### src/rtl/pipeline_lane_dispatch.sv
// pipeline_lane_dispatch
// Dispatches a single stream of triangles round-robin across NUM_LANES math
// lanes. Each lane has a one-entry output register and an in-flight credit
// counter that is returned by lane_done. A triangle flagged s_last closes the
// frame: intake stops until every lane has drained, then frame_done pulses.

module pipeline_lane_dispatch #(
    parameter int NUM_LANES    = 2,
    parameter int DATA_WIDTH   = 256,
    parameter int META_WIDTH   = 8,
    parameter int MAX_INFLIGHT = 4
) (
    input  logic                             clk,
    input  logic                             rstn,

    // Upstream triangle stream
    input  logic                             s_valid,
    output logic                             s_ready,
    input  logic [DATA_WIDTH-1:0]            s_data,
    input  logic [META_WIDTH-1:0]            s_metadata,
    input  logic                             s_last,

    // Per-lane output registers
    output logic [NUM_LANES-1:0]             m_valid,
    input  logic [NUM_LANES-1:0]             m_ready,
    output logic [NUM_LANES*DATA_WIDTH-1:0]  m_data,
    output logic [NUM_LANES*META_WIDTH-1:0]  m_metadata,

    // Completion feedback and status
    input  logic [NUM_LANES-1:0]             lane_done,
    output logic                             frame_done,
    output logic                             busy,
    output logic                             err_underflow
);

    localparam int CNT_W  = $clog2(MAX_INFLIGHT + 1);
    localparam int LANE_W = (NUM_LANES > 1) ? $clog2(NUM_LANES) : 1;

    localparam logic [CNT_W-1:0]  CREDIT_LIMIT = CNT_W'(MAX_INFLIGHT);
    localparam logic [LANE_W-1:0] LAST_LANE    = LANE_W'(NUM_LANES - 1);

    typedef enum logic {
        ST_RUN   = 1'b0,
        ST_DRAIN = 1'b1
    } state_t;

    // ------------------------------------------------------------------
    // Declarations
    // ------------------------------------------------------------------
    state_t                state;
    state_t                state_nxt;

    logic [LANE_W-1:0]     last_grant;
    logic [LANE_W-1:0]     grant;
    logic                  grant_found;
    logic                  handshake;
    logic                  all_idle;

    logic [NUM_LANES-1:0]  eligible;
    logic [NUM_LANES-1:0]  load;
    logic [NUM_LANES-1:0]  lane_busy;
    logic [NUM_LANES-1:0]  underflow_hit;

    logic [CNT_W-1:0]      inflight [NUM_LANES];
    logic [DATA_WIDTH-1:0] data_q   [NUM_LANES];
    logic [META_WIDTH-1:0] meta_q   [NUM_LANES];

    // Lane index reached by stepping 'offset+1' lanes past 'base', wrapping.
    function automatic logic [LANE_W-1:0] lane_after(input logic [LANE_W-1:0] base,
                                                     input int                offset);
        int sum;
        sum = int'(base) + 1 + offset;
        return LANE_W'(sum % NUM_LANES);
    endfunction

    // ------------------------------------------------------------------
    // Per-lane combinational status
    // ------------------------------------------------------------------
    for (genvar i = 0; i < NUM_LANES; i++) begin : g_lane
        // A lane can take a triangle when its register is free (or being
        // taken this cycle) and it still has a credit left.
        assign eligible[i]      = (!m_valid[i] || m_ready[i]) && (inflight[i] < CREDIT_LIMIT);
        assign load[i]          = handshake && (grant == LANE_W'(i));
        assign lane_busy[i]     = m_valid[i] || (inflight[i] != '0);
        assign underflow_hit[i] = lane_done[i] && (inflight[i] == '0);

        assign m_data[i*DATA_WIDTH +: DATA_WIDTH]     = data_q[i];
        assign m_metadata[i*META_WIDTH +: META_WIDTH] = meta_q[i];
    end

    assign all_idle  = ~|lane_busy;
    assign handshake = s_valid && s_ready;

    // ------------------------------------------------------------------
    // Round-robin arbiter
    // ------------------------------------------------------------------
    // Pick the first eligible lane at or after last_grant+1; scanning offsets
    // from the far end down lets the nearest candidate win.
    always_comb begin
        // NOTE: every variable assigned in a combinational block gets a
        // default first, otherwise paths that skip the assignment infer a latch.
        grant       = '0;
        grant_found = 1'b0;
        for (int k = NUM_LANES - 1; k >= 0; k--) begin
            if (eligible[lane_after(last_grant, k)]) begin
                grant       = lane_after(last_grant, k);
                grant_found = 1'b1;
            end
        end
    end

    // Remember the lane that took the last triangle so the next search starts after it.
    always_ff @(posedge clk or negedge rstn) begin
        // NOTE: sequential state uses non-blocking assignments so every
        // register samples pre-edge values regardless of statement order.
        if (!rstn) begin
            last_grant <= LAST_LANE;
        end else if (handshake) begin
            last_grant <= grant;
        end
    end

    // ------------------------------------------------------------------
    // Lane output registers
    // ------------------------------------------------------------------
    // Valid bit: set on load, cleared when the lane takes it without a reload.
    always_ff @(posedge clk or negedge rstn) begin
        if (!rstn) begin
            m_valid <= '0;
        end else begin
            for (int i = 0; i < NUM_LANES; i++) begin
                if (load[i]) begin
                    m_valid[i] <= 1'b1;
                end else if (m_ready[i]) begin
                    m_valid[i] <= 1'b0;
                end
            end
        end
    end

    // Payload capture; content is only meaningful while the matching valid is high.
    always_ff @(posedge clk) begin
        // NOTE: the wide payload registers are deliberately left without reset;
        // m_valid alone qualifies them, so a reset would only cost routing.
        for (int i = 0; i < NUM_LANES; i++) begin
            if (load[i]) begin
                data_q[i] <= s_data;
                meta_q[i] <= s_metadata;
            end
        end
    end

    // ------------------------------------------------------------------
    // In-flight credit counters
    // ------------------------------------------------------------------
    // Count up on a grant, down on lane_done; simultaneous events cancel and
    // a done against an empty counter is absorbed (and flagged below).
    always_ff @(posedge clk or negedge rstn) begin
        if (!rstn) begin
            for (int i = 0; i < NUM_LANES; i++) begin
                inflight[i] <= '0;
            end
        end else begin
            for (int i = 0; i < NUM_LANES; i++) begin
                if (load[i] && !lane_done[i]) begin
                    inflight[i] <= inflight[i] + 1'b1;
                end else if (!load[i] && lane_done[i] && (inflight[i] != '0)) begin
                    inflight[i] <= inflight[i] - 1'b1;
                end
            end
        end
    end

    // Sticky underflow flag: a lane reported completion with nothing in flight.
    always_ff @(posedge clk or negedge rstn) begin
        if (!rstn) begin
            err_underflow <= 1'b0;
        end else if (|underflow_hit) begin
            err_underflow <= 1'b1;
        end
    end

    // ------------------------------------------------------------------
    // Frame FSM
    // ------------------------------------------------------------------
    // State register.
    always_ff @(posedge clk or negedge rstn) begin
        if (!rstn) begin
            state <= ST_RUN;
        end else begin
            state <= state_nxt;
        end
    end

    // Next state: the last triangle of a frame closes intake; a fully idle
    // block in DRAIN reopens it.
    always_comb begin
        state_nxt = state;
        case (state)
            ST_RUN: begin
                if (handshake && s_last) begin
                    state_nxt = ST_DRAIN;
                end
            end
            ST_DRAIN: begin
                if (all_idle) begin
                    state_nxt = ST_RUN;
                end
            end
            default: state_nxt = ST_RUN;
        endcase
    end

    // Outputs: intake only while running, frame_done on the exit from DRAIN.
    always_comb begin
        s_ready    = (state == ST_RUN) && grant_found;
        frame_done = (state == ST_DRAIN) && all_idle;
        busy       = (state != ST_RUN) || !all_idle;
    end

endmodule

### config.mk
export PLATFORM = asap7
export DESIGN_NAME = pipeline_lane_dispatch
export DESIGN_NICKNAME = d
export VERILOG_FILES = /design/src/rtl/pipeline_lane_dispatch.sv
export SDC_FILE = /design/constraint.sdc
export NUM_CORES = 1
export LEC_CHECK = 0
export ABC_CLOCK_PERIOD_IN_PS = 470
export BUFFER_PORTS_ARGS = -buffer_cell BUFx4_ASAP7_75t_R
export CAP_MARGIN = 20
export CORE_AREA = 1.2 1.2 26.1 26.3
export CORNER = TC
export DETAILED_ROUTE_END_ITERATION = 16
export DIE_AREA = 0 0 27.3 27.5
export PLACE_DENSITY_LB_ADDON = 0.15
export SYNTH_ARGS = -nofsm -noshare
export SYNTH_HDL_FRONTEND = slang
export SYNTH_SLANG_ARGS = --single-unit
### constraint.sdc
# times in ps, capacitances in fF
create_clock -name clk -period 470 [get_ports clk]
set_clock_uncertainty 10 [all_clocks]
set_input_delay 70.5 -clock clk [delete_from_list [all_inputs] [get_ports clk]]
set_output_delay 70.5 -clock clk [all_outputs]
set_load 0.5 [all_outputs]
== Word level (Yosys, flattened, before mapping) ==
Memory sizes are Yosys's and may differ from the RTL's.
Index checks and enable logic that the tools add are counted.
Storage, ports and cells
  input bits: 272
  output and inout port bits: 534
  memory bits (writable): 528
  memories kept: 2
  register bits: 11
Cells by class
  reduce and logical (&&, ||, !) cells: 40
  muxes and demuxes: 29
  add/subtract/negate cells: 6
  $lt $le $gt $ge: 4
  bitwise operators: 2
Memories
  data_q: depth 2, bits a word 256, rd ports 2, clocked after Yosys merged registers in 0, write ports 1, line 65  | logic [DATA_WIDTH-1:0] data_q [NUM_LANES];
  meta_q: depth 2, bits a word 8, rd ports 2, clocked after Yosys merged registers in 0, write ports 1, line 66  | logic [META_WIDTH-1:0] meta_q [NUM_LANES];
Operators by type and width (count)
  256-bit 2-to-1 mux: 1
  256-bit OR reduction: 1
  1-bit 2-to-1 mux: 22
  1-bit logical AND: 16
  3-bit 2-to-1 mux: 4
  8-bit 2-to-1 mux: 1
  2-bit nonzero test: 4
  8-bit OR reduction: 1
  1-bit logical NOT: 7
  3-bit by 1-bit adder with 3-bit output, second input constant: 2
  3-bit logical NOT: 2
  3-bit < comparator, second input constant: 2
  3-bit nonzero test: 2
  3-bit by 1-bit subtractor with 3-bit output, second input constant: 2
  1-bit logical OR: 5
  1-bit by 2-bit < comparator with 1-bit output, second input constant: 2
  2-bit OR reduction: 2
  1-bit adder, second input constant: 2
  1-bit NOT: 2
  1-bit one-hot mux with 2 select lines: 1

== Logic depth before layout (Yosys ltp) ==
Gate-level depths: netlist of the first run.
  word-level depth: 15
  gate-level depth with buffers: 10
  depth with buffers taken out: 8

== Least setup slack after synthesis of the first run ==
OpenSTA, ideal clock, no wires.
  path type: register to register
  from: reg m_valid[0]
  to: reg inflight[1] in the netlist's numbering
  slack: 110.1 ps
  arrival: 328.7 ps
  required time: 438.8 ps
  buffers on the path: 1
  setup time: 21.2 ps
  period minus slack after synthesis: 359.9 ps
  cell stages (with the launch flop): 10
  cell sequence: DFFASRHQNx1 > OA21x2 > AOI211x1 > BUFx6f > AND2x2 > INVx1 > FAx1 > INVx1 > AND4x1 > AO221x1
On the way
  longest elaborated chain between the ends: 14
Ends and longest elaborated chain
  start, declared: line 24  | output logic [NUM_LANES-1:0] m_valid,
  start signal, assigned: line 129  | m_valid <= '0;
  start signal, assigned by index: line 133  | m_valid[i] <= 1'b1;
  start signal, assigned by index: line 135  | m_valid[i] <= 1'b0;
  1-bit logical NOT (*): line 82  | assign eligible[i] = (!m_valid[i] || m_ready[i]) && (inflight[i] < CREDIT_LIMIT);
  1-bit logical OR (*): line 82
  1-bit logical AND (*): line 82
  1-bit 2-to-1 mux (implied by the code) (2 in a row): line 105  | if (eligible[lane_after(last_grant, k)]) begin
  1-bit 2-to-1 mux (2 in a row): line 105
  1-bit logical AND: line 216  | s_ready = (state == ST_RUN) && grant_found;
  1-bit logical AND: line 92  | assign handshake = s_valid && s_ready;
  1-bit logical AND (*): line 83  | assign load[i] = handshake && (grant == LANE_W'(i));
  1-bit logical NOT: line 167  | end else if (!load[i] && lane_done[i] && (inflight[i] != '0)) begin
  1-bit logical AND (2 in a row): line 167
  2-bit nonzero test (no line)
  end signal, assigned by index: line 166  | inflight[i] <= inflight[i] + 1'b1;
  end signal, assigned by index: line 168  | inflight[i] <= inflight[i] - 1'b1;
  end, declared: line 64  | logic [CNT_W-1:0] inflight [NUM_LANES];
Mark *: on every way between the ends. The rest lies on a longest branch, timed or not. The select of a mux whose other input is x is not followed.
A chain may end at the register's enable or synchronous reset.

== Worst setup path in the final report of the first run ==
  from: reg inflight[2] in the netlist's numbering
  to: out busy
On the way
  longest elaborated chain between the ends: 4
Ends and longest elaborated chain
  3-bit nonzero test: line 84  | assign lane_busy[i] = m_valid[i] || (inflight[i] != '0);
  1-bit logical OR: line 84
  2-bit OR reduction: line 91  | assign all_idle = ~|lane_busy;
  1-bit logical OR: line 218  | busy = (state != ST_RUN) || !all_idle;
  end, declared: line 32  | output logic busy,
No other way between the ends.

==> results of run 1 <==
[final cells by class]
class | count | area (sq um)
Sequential cell | 539 | 158
Tap cell | 184 | 5.37
Clock inverter | 8 | 0.671
Inverter | 544 | 23.8
Timing Repair Buffer | 1098 | 105
Fill cell | 3097 | 211
Multi-Input combinational cell | 1108 | 101
Tie cell | 11 | 0.481
Clock buffer | 45 | 11.7
[repair_timing]
action,in CTS,in global routing
setup endpoints to repair,0,0
hold buffers,195,74
endpoints found under the hold margin,324,115
[stage by stage]
step	hold slack [ps]	util, %	instances
finish	5.89	65.8	3537
floorplan	33.8	-	2323
CTS	0.0210	64.8	3462
global route	0.261	65.8	3537
global placement	55.0	60.5	3214
detailed placement	55.0	60.5	3214
[logic make-up after synthesis]
logic type                 count (synthesis)  share of synthesized area [%]
buffers and inverters                    665                           12.0
AOI/OAI and AO/OA                        550                           17.6
and+or+nand+nor                          556                           16.6
xor gates and xnor gates                   1                         0.0594
other                                      1                         0.0149
adders and majority gates                  1                         0.0693
DFF                                      539                           53.7
[how the worst max path moves through the flow]
stage | cells after the start | start | end
after floorplan | 9 | m_valid[0] | inflight[1]
after global placement | 6 | m_ready[1] | data_q[0][158]
after detailed placement | 6 | m_ready[1] | data_q[0][160]
after CTS | 5 | inflight[2] | busy
after global routing | 5 | inflight[2] | busy
final | 5 | inflight[2] | busy
[power groups by stage]
stage               clock, W  sequential, W  combinational, W
finish               0.00100        0.00271           0.00293
global route         0.00104        0.00273           0.00307
CTS                  0.00101        0.00271           0.00293
detailed placement         0        0.00276           0.00288
global placement           0        0.00276           0.00286
floorplan                  0        0.00274           0.00157
[metal layers]
| layer | wire length [microns] | vias to the layer above | GRT usage [%] |
|---|---|---|---|
| M1 | - | 8900 | - |
| M2 | 2870 | 11900 | 26.9 |
| M3 | 3740 | 1716 | 24.7 |
| M4 | 1380 | 510 | 8.39 |
| M5 | 629 | 10 | 5.80 |
| M6 | 0 | 2 | 0 |
| M7 | 0 | - | 0 |
[worst reg2reg max path: stages, from the launching register on]
cell and delay (ps):
DFFASRHQNx1 80, OA211x2 53, OR3x1 64, BUFx10 49
AO21x1 127
[cells in the final DEF (no fill, tap or decap), types with 2 or more instances in the layout]
cell type,instances
INVx5,3
BUFx4,805
BUFx2,274
AND4x1,2
BUFx3,15
OA21x2,4
NOR2x1,2
AO21x2,200
INVx1,544
AND2x2,531
AO221x1,2
AO21x1,331
BUFx4f,3
TIEHIx1,11
OR2x2,2
OR3x1,4
BUFx24,2
DFFHQNx1,528
BUFx10,9
OAI21x1,4
DFFASRHQNx1,11
BUFx6f,4
NAND2x1,5
AND3x1,8
BUFx16f,28
OA211x2,3
INVx3,5
BUFx8,3
[synthesized netlist by cell type, types with 5 or more instances]
| library cell | count |
|---|---|
| DFFHQNx1 | 528 |
| AO21x2 | 200 |
| BUFx6f | 31 |
| BUFx2 | 67 |
| INVx1 | 544 |
| AO21x1 | 331 |
| NAND2x1 | 5 |
| DFFASRHQNx1 | 11 |
| AND3x1 | 8 |
| BUFx3 | 21 |
| AND2x2 | 531 |
[state kept, by name, indices dropped and copies added, names as in the netlist]
register,cells
m_valid,2
err_underflow,1
meta_q,16
inflight,6
state,1
last_grant,1
data_q,512
==> flow_summary.toml, run 1 <==
[finish]
drive_above_1_share_pct = 56.5
num-nets-final = 3605
diodes = 0
finalInstanceArea_sq_um = 406
syn2layout_area_growth_pct = 37.9

[synthesis]
synthTopCellsByArea = "DFFHQNx1 52%, AND2x2 16%, AO21x1 9.8%"
synth.largest_area_cell = "DFFHQNx1"
ys_async_sr_fraction_pct = 2.04
mappedNetlistArea_sq_um = 294
postSynthRegisterBits = 539
postSynthCellCount = 2313
syn_avg_cell_area_sq_um = 0.127
synth_flop_type = "DFFHQNx1"
synth_warnings = 1
synth_top_area_share_pct = 52.3
synth_cell_types = 31
ys_seq_area_share_pct = 53.7

[pwr]
cellPowerDensity_nw_per_um2 = 16300
power_frac_comb_pct = 44.1
power.static_leakage_nw = 410
seq_pwr_share_pct = 40.8
power.internal_w = 0.00482
net-switching-power_w = 0.00182
maximum_resistive_drop_on_vdd_mv = 6.05
p_sw_share_pct = 27.4
clock_share_of_power_pct = 15.1
fin_total_pwr_w = 0.00664

[worst_setup_path]
crit_family = "simple AND/OR/NAND/NOR gates"
setup.reg_to_reg.worst_slack_ps = 76
r2r.worst_path.cells = 4
critical_path.reg2reg.startpoint = "inflight[2]"
path_cells = "AND3x1 -> AND3x1 -> AND3x1 -> INVx1 -> BUFx4"
setup.worst_path.class = "flip-flop to output pin"
path_max_fanout = 5
crit_path_required_time_ps = 390
r2r-end = "data_q[0][46]"
critical-path-slowest-cell = "DFFASRHQNx1"
critPathArrivalTime_ps = 319
cpPeakStageDelay_ps = 78
endpoint_kind = "output pin"
worstSetupStartpointType = "flip-flop"
critical-path-top-cell-by-count = "AND3x1"
timing.critical_path.buf_inv = 2

[die]
placeableCoreArea_sq_um = 617
chipWidth_microns = 27.3
placementRows = 92
die-area_sq_um = 751
starting_density_of_the_core_pct = 47.7
chipHeight_microns = 27.5
top_level_ports = 806

[place]
pre_cts_ws_ps = 116
buffer_ports.inserted = 805
globalplace.congestion = 0.603
dp_hpwl_microns = 6530
placed_instance_area_sq_um = 374

[clock_tree]
clock_tree.buffer_depth = 3
clk_pin_slew_ps = 17
tritoncts_num_sinks = 539
post_cts_resized = 0
htree_num_levels = 1
clk-insertion-delay-late_ps = 103
cts_root_buf = "BUFx8"
tritoncts_buffer_count = 30
tritoncts = "built"
post_cts.repair.setup_buffers = 0

[global_route]
global_route_wire_length_before_repair_microns = 12500
largest_net_degree_at_the_start_of_global_routing = 151
global_route.overflow_total = 0
grt_pass1_vias = 21500
grt_use_total_pct = 13.2

[timing]
max-slew-margin-rel_pct = 22.9
finalMaxSlewViolations = 0
finalCriticalPeriod_ps = 399
rsz0062_at_grt = "no"
worst_pin_slew_ps = 247
final_min_period_over_clock_period_pct = 85.0
finalSetupViolations = 0
max_clock_freq_mhz = 2500
hold_violations = 0
worst_slack_ps = 70.6
tns_ps = 0

[routing]
dr_total_vias = 23000
final_antenna_net_count = 0
detailedRoute.firstIterationViolations = 466
drc = 0
route.detailed.wl_per_inst_microns = 2.44
avgViaCountPerCell = 6.50
drt_wl_total_microns = 8620
drt_first_pass_iters = 4

[run]
reported_max_cap_violation_count = 0

[worst_hold_path]
hold_path_startpoint = "s_data[59]"
whs_path_depth = 3
hold_path.class = "input pin to flip-flop"
timing.hold.worst_endpoint = "data_q[0][59]"

[status]
status = "finished clean"
Note: power is estimated with default switching activity, not from simulation.
==> run 2, diff against run 1 <==
--- a/config.mk
+++ b/config.mk
@@ -5,7 +5,7 @@
 export SDC_FILE = /design/constraint.sdc
 export NUM_CORES = 1
 export LEC_CHECK = 0
-export ABC_CLOCK_PERIOD_IN_PS = 470
+export ABC_CLOCK_PERIOD_IN_PS = 400
 export BUFFER_PORTS_ARGS = -buffer_cell BUFx4_ASAP7_75t_R
 export CAP_MARGIN = 20
 export CORE_AREA = 1.2 1.2 26.1 26.3
==> constraint.sdc (replaced) <==
# times in ps, capacitances in fF
create_clock -name clk -period 400 [get_ports clk]
set_clock_uncertainty 10 [all_clocks]
set_input_delay 60 -clock clk [delete_from_list [all_inputs] [get_ports clk]]
set_output_delay 60 -clock clk [all_outputs]
set_load 0.5 [all_outputs]
==> run 2 against run 1 <==
  * The run now ends with slew limit unresolved
  * Sequential share of layout area is 0.35 points lower
  * Sequential power increased by 17%
  * Global-route usage is 0.084 points higher
  * Critical path depth grew 1
  * Via count is 0.86% higher
  * Die area did not move
  * Clock power rose by 23%
  * Hold slack better by 1.2 ps
  * Non-clock buffer count up 22
  * Critical endpoint is now data_q[0][358]
==> flow_summary.toml, run 2 (synthesized netlist as in run 1, its figures left out) <==
[run]
reported_max_cap_violation_count = 0

[finish]
most-common-layout-cells = "805 x BUFx4, 544 x INVx1, 528 x DFFHQNx1, 524 x AND2x2, 331 x AO21x1"
post-route-util_pct = 66.4
num-nets-final = 3626
largest-register = "data_q"
diodes = 0
reg.largest.list = "data_q (512), meta_q (16), inflight (6)"
drive_above_1_share_pct = 56.7
final_common_cell = "BUFx4"
largest_register_ff_count = 512
finalInstanceArea_sq_um = 410
syn2layout_area_growth_pct = 39.2

[worst_hold_path]
timing.hold.worst_endpoint = "state"
hold_path_startpoint = "s_valid"
whs_path_depth = 3
hold_path.class = "input pin to flip-flop"

[worst_setup_path]
r2r.worst_path.cells = 6
critPathArrivalTime_ps = 476
endpoint_kind = "flip-flop"
critical_path.reg2reg.startpoint = "inflight[5]"
r2r-end = "data_q[0][358]"
crit_path_required_time_ps = 478
setup.worst_path.class = "flip-flop to flip-flop"
worstSetupStartpointType = "flip-flop"
path_max_fanout = 116
path_cells = "OA21x2 -> AOI211x1 -> BUFx24 -> BUFx24 -> AND2x4 -> AO21x2"
critical-path-top-cell-by-count = "BUFx24"
critical-path-slowest-cell = "DFFASRHQNx1"
cpPeakStageDelay_ps = 76
setup.reg_to_reg.worst_slack_ps = 2

[routing]
drt_first_pass_iters = 4
drc = 0
avgViaCountPerCell = 6.52
drt_wl_total_microns = 8720
detailedRoute.firstIterationViolations = 421
final_antenna_net_count = 0
route.detailed.wl_per_inst_microns = 2.45
dr_total_vias = 23200

[place]
placed_instance_area_sq_um = 374
globalplace.congestion = 0.605
buffer_ports.inserted = 805
dp_hpwl_microns = 6570

[global_route]
grt_util_m4_pct = 7.53
gr-usage-m3_pct = 25.6
grt_pass1_vias = 21700
global_route_wire_length_before_repair_microns = 12700
global_route.overflow_total = 0
grt_use_total_pct = 13.3
largest_net_degree_at_the_start_of_global_routing = 267
grt_most_used_layer = "M2"
use_m2_pct = 27.6

[die]
chipWidth_microns = 27.3
chipHeight_microns = 27.5
top_level_ports = 806
die-area_sq_um = 751
starting_density_of_the_core_pct = 47.7
placementRows = 92
placeableCoreArea_sq_um = 617

[timing]
max_clock_freq_mhz = 2510
rsz0062_at_grt = "yes"
worst_pin_slew_ps = 323
max-slew-margin-rel_pct = -0.844
finalMaxSlewViolations = 11
hold_violations = 0
final_min_period_over_clock_period_pct = 99.6
finalCriticalPeriod_ps = 398
finalSetupViolations = 0

[clock_tree]
clock_tree.buffer_depth = 3
clk-insertion-delay-late_ps = 100
cts_root_buf = "BUFx8"
tritoncts_buffer_count = 29
tritoncts = "built"
htree_num_levels = 1
tritoncts_num_sinks = 539
clk_pin_slew_ps = 19

[pwr]
cellPowerDensity_nw_per_um2 = 19300
power.static_leakage_nw = 417
maximum_resistive_drop_on_vdd_mv = 5.93

[status]
status = "complete, but fails checks"
failed_checks = "slew limit"
==> run 2: cell types whose count changed in the layout (fill, tap and decap cells not counted) <==
cell	change
AND2x2	-7
AND2x4	+7
BUFx2	+7
BUFx3	+7
BUFx6f	+6
BUFx24	+5
BUFx10	-3
INVx3	+2
BUFx16f	-1
INVx5	-1
==> run 2: report_power, final <==
part           switching, W  total, W  internal, W
Clock              0.000563   0.00123     0.000668
Sequential         0.000209   0.00318      0.00297
Combinational       0.00138   0.00348      0.00210
==> run 2: layout make-up <==
cell class	instances	area, sq um
Clock buffer	44	12.4
Inverter	544	23.8
Timing Repair Buffer	1120	107
Tap cell	184	5.37
Sequential cell	539	158
Multi-Input combinational cell	1108	101
Clock inverter	9	0.714
Tie cell	11	0.481
Fill cell	3096	207
==> run 2: metal layers <==
layer  vias to the layer above  wire, microns  part of all wire (%)
M1                        8944              -                     -
M2                       12000           2940                    34
M3                        1696           3840                    44
M4                         511           1330                    15
M5                           4            613                   7.0
M6                           0              2                 0.023
M7                           -              0                     0
==> run 2: how the worst max path moves through the flow <==
stage / from / to / slack, ps / depth (start not counted)
finish: inflight[5] / data_q[0][358] / 2 / 6
global route: inflight[5] / data_q[0][358] / -2 / 6
CTS: inflight[2] / busy / 0.2 / 5
detailed placement: inflight[5] / inflight[1] / 61 / 8
global placement: m_ready[0] / inflight[1] / 60 / 9
floorplan: m_valid[0] / inflight[1] / 40 / 9
==> run 2: per-stage QoR <==
step | power, W | hold slack, ps | cells | setup WS [ps] | TNS, ps
6_report | 0.00789 | 7.04 | 3559 | 1.67 | 0
3_3_place_gp | 0.00662 | 55.0 | 3219 | 60.0 | 0
5_1_grt | 0.00813 | 2.49 | 3559 | -1.86 | -1.86
2_1_floorplan | 0.00507 | 23.3 | 2323 | 40.1 | 0
4_1_cts | 0.00790 | 1.07 | 3549 | 0.220 | 0
3_5_place_dp | 0.00665 | 54.9 | 3219 | 60.6 | 0
==> run 2: timing repair <==
action | 4_1_cts | 5_1_grt
setup endpoints to repair | 0 | 121
gates resized for setup | 0 | 7
setup buffers | 0 | 7
hold buffers | 277 | 1
hold endpoints to repair | 547 | 3
==> run 2: critical path, delay by kind of cell (launching register included) <==
kind | cells | cell delay (ps)
compound gates | 3 | 92
buf+inv | 2 | 96
flops | 1 | 76
simple gates | 1 | 48
==> run 3, diff against run 2 <==
==> constraint.sdc (replaced) <==
# times in ps, capacitances in fF
create_clock -name clk -period 400 [get_ports clk]
set_clock_uncertainty 10 [all_clocks]
set_input_delay 60 -clock clk [delete_from_list [all_inputs] [get_ports clk]]
set_output_delay 60 -clock clk [all_outputs]
set_load 10 [all_outputs]
==> run 3 against run 2 <==
  * The flow now finishes without violations
  * Register-to-register slack about the same
  * Highest routed layer unchanged
  * Clock power hardly changed
  * Largest power group unchanged
  * Die area is the same
  * Maximum frequency is 0.36% higher
  * Critical path type unchanged
  * Cell count hardly changed
==> flow_summary.toml, run 3 (synthesized netlist as in run 1, its figures left out) <==
[pwr]
maximum_resistive_drop_on_vdd_mv = 6.67
cellPowerDensity_nw_per_um2 = 25800
power.internal_w = 0.00580
seq_pwr_share_pct = 30.0
p_sw_share_pct = 45.1
net-switching-power_w = 0.00477
power_frac_comb_pct = 58.3
clock_share_of_power_pct = 11.7
power.static_leakage_nw = 417

[finish]
num-nets-final = 3627
finalInstanceArea_sq_um = 410
diodes = 0
largest-register = "data_q"
post-route-util_pct = 66.4
final_common_cell = "BUFx4"
syn2layout_area_growth_pct = 39.2
drive_above_1_share_pct = 56.8
largest_register_ff_count = 512
reg.largest.list = "data_q (512), meta_q (16), inflight (6)"
most-common-layout-cells = "805 x BUFx4, 544 x INVx1, 528 x DFFHQNx1, 524 x AND2x2, 331 x AO21x1"

[worst_setup_path]
r2r.worst_path.cells = 6
cpPeakStageDelay_ps = 78
r2r-end = "data_q[0][358]"
endpoint_kind = "flip-flop"
path_max_fanout = 116
critPathArrivalTime_ps = 475
setup.worst_path.class = "flip-flop to flip-flop"
crit_family = "buffers and inverters"
timing.critical_path.buf_inv = 2
path_cells = "OA21x2 -> AOI211x1 -> BUFx24 -> BUFx24 -> AND2x4 -> AO21x2"
crit_path_required_time_ps = 478
critical-path-top-cell-by-count = "BUFx24"
critical_path.reg2reg.startpoint = "inflight[5]"
worstSetupStartpointType = "flip-flop"
setup.reg_to_reg.worst_slack_ps = 3
critical-path-slowest-cell = "DFFASRHQNx1"
crit_path_start = "inflight[5]"

[worst_hold_path]
whs_path_depth = 3
timing.hold.worst_endpoint = "state"
hold_path_startpoint = "s_valid"
hold_path.class = "input pin to flip-flop"

[place]
globalplace.congestion = 0.605
placed_instance_area_sq_um = 374
dp_hpwl_microns = 6570
buffer_ports.inserted = 805

[timing]
hold_violations = 0
max-slew-margin-rel_pct = 5.45
timing.hold.ws_ps = 7.37
max_clock_freq_mhz = 2520
tns_ps = 0
rsz0062_at_grt = "yes"
finalSetupViolations = 0
finalMaxSlewViolations = 0
final_min_period_over_clock_period_pct = 99.2
finalCriticalPeriod_ps = 397
worst_pin_slew_ps = 303

[die]
chipHeight_microns = 27.5
placementRows = 92
chipWidth_microns = 27.3
placeableCoreArea_sq_um = 617
die-area_sq_um = 751
starting_density_of_the_core_pct = 47.7
top_level_ports = 806

[status]
status = "finished clean"

[global_route]
global_route.overflow_total = 0
grt_pass1_vias = 21700
largest_net_degree_at_the_start_of_global_routing = 267
global_route_wire_length_before_repair_microns = 12700
grt_use_total_pct = 13.3

[routing]
m4_wirelength_microns = 1320
final_antenna_net_count = 0
total_length_of_routed_m3_wires_microns = 3860
detailedRoute.firstIterationViolations = 466
drc = 0
avgViaCountPerCell = 6.50
drt_wl_total_microns = 8740
route.detailed.wl_per_inst_microns = 2.45
drt-m2-wl_microns = 2950
drt_first_pass_iters = 4
dr_total_vias = 23100

[clock_tree]
tritoncts = "built"
htree_num_levels = 1
clk_pin_slew_ps = 19
tritoncts_buffer_count = 29
clock_tree.buffer_depth = 3
cts_root_buf = "BUFx8"
tritoncts_num_sinks = 539
clk-insertion-delay-late_ps = 100

[run]
reported_max_cap_violation_count = 0
==> run 3: cell count changes in the layout (fill, tap and decap cells not counted), sizes merged <==
cell / delta
BUF: +1
==> run 3: metrics by stage <==
| step | power, W | std cells | setup WS, ps |
|---|---|---|---|
| after floorplan | 0.00769 | 2323 | 40.1 |
| after global placement | 0.00930 | 3219 | 60.0 |
| after detailed placement | 0.00933 | 3219 | 60.6 |
| after CTS | 0.0106 | 3550 | 3.16 |
| after global routing | 0.0108 | 3560 | -3.12 |
| final | 0.0106 | 3560 | 3.08 |
==> run 3: power groups by stage <==
| stage | combinational [W] | clock [W] | sequential [W] |
|---|---|---|---|
| floorplan | 0.00447 | 0 | 0.00322 |
| global placement | 0.00606 | 0 | 0.00324 |
| detailed placement | 0.00608 | 0 | 0.00325 |
| CTS | 0.00616 | 0.00124 | 0.00318 |
| global route | 0.00633 | 0.00128 | 0.00320 |
| finish | 0.00616 | 0.00123 | 0.00317 |
==> run 3: repair_timing <==
item / 4_1_cts / 5_1_grt
cloned: 0 / 1
gates resized for setup: 0 / 7
hold endpoints to repair: 547 / 3
setup endpoints to repair: 1 / 121
hold buffers: 277 / 1
setup buffers: 1 / 7
pin swaps: 0 / 1
==> run 3: cell type report <==
| class | instances | area [sq um] |
|---|---|---|
| timing repair buffer | 1121 | 107 |
| multi-input combinational | 1108 | 101 |
| fill | 3098 | 207 |
| inverter | 544 | 23.8 |
| clock buffer | 44 | 12.4 |
| sequential | 539 | 158 |
| tie | 11 | 0.481 |
| clock inverter | 9 | 0.714 |
| tap | 184 | 5.37 |
==> run 3: how the worst max path moves through the flow <==
stage	cells past startpoint	slack, ps	endpoint
5_1_grt	6	-3	data_q[0][358]
2_1_floorplan	9	40	inflight[1]
6_report	6	3	data_q[0][358]
3_5_place_dp	8	61	inflight[1]
4_1_cts	4	3	busy
3_3_place_gp	9	60	inflight[1]
==> run 3: metal layers <==
metal / up-vias / GRT usage (%) / part of all wire, %
M7: - / 0 / 0
M6: 0 / 0 / 0.023
M5: 4 / 5.11 / 7.0
M4: 507 / 7.53 / 15
M3: 1717 / 25.6 / 44
M2: 12000 / 27.6 / 34
M1: 8946 / - / -
==> run 3: tightest hold or removal path, stage by stage <==
cell and delay (ps):
BUFx4 22, AND2x2 22, AO32x1 27
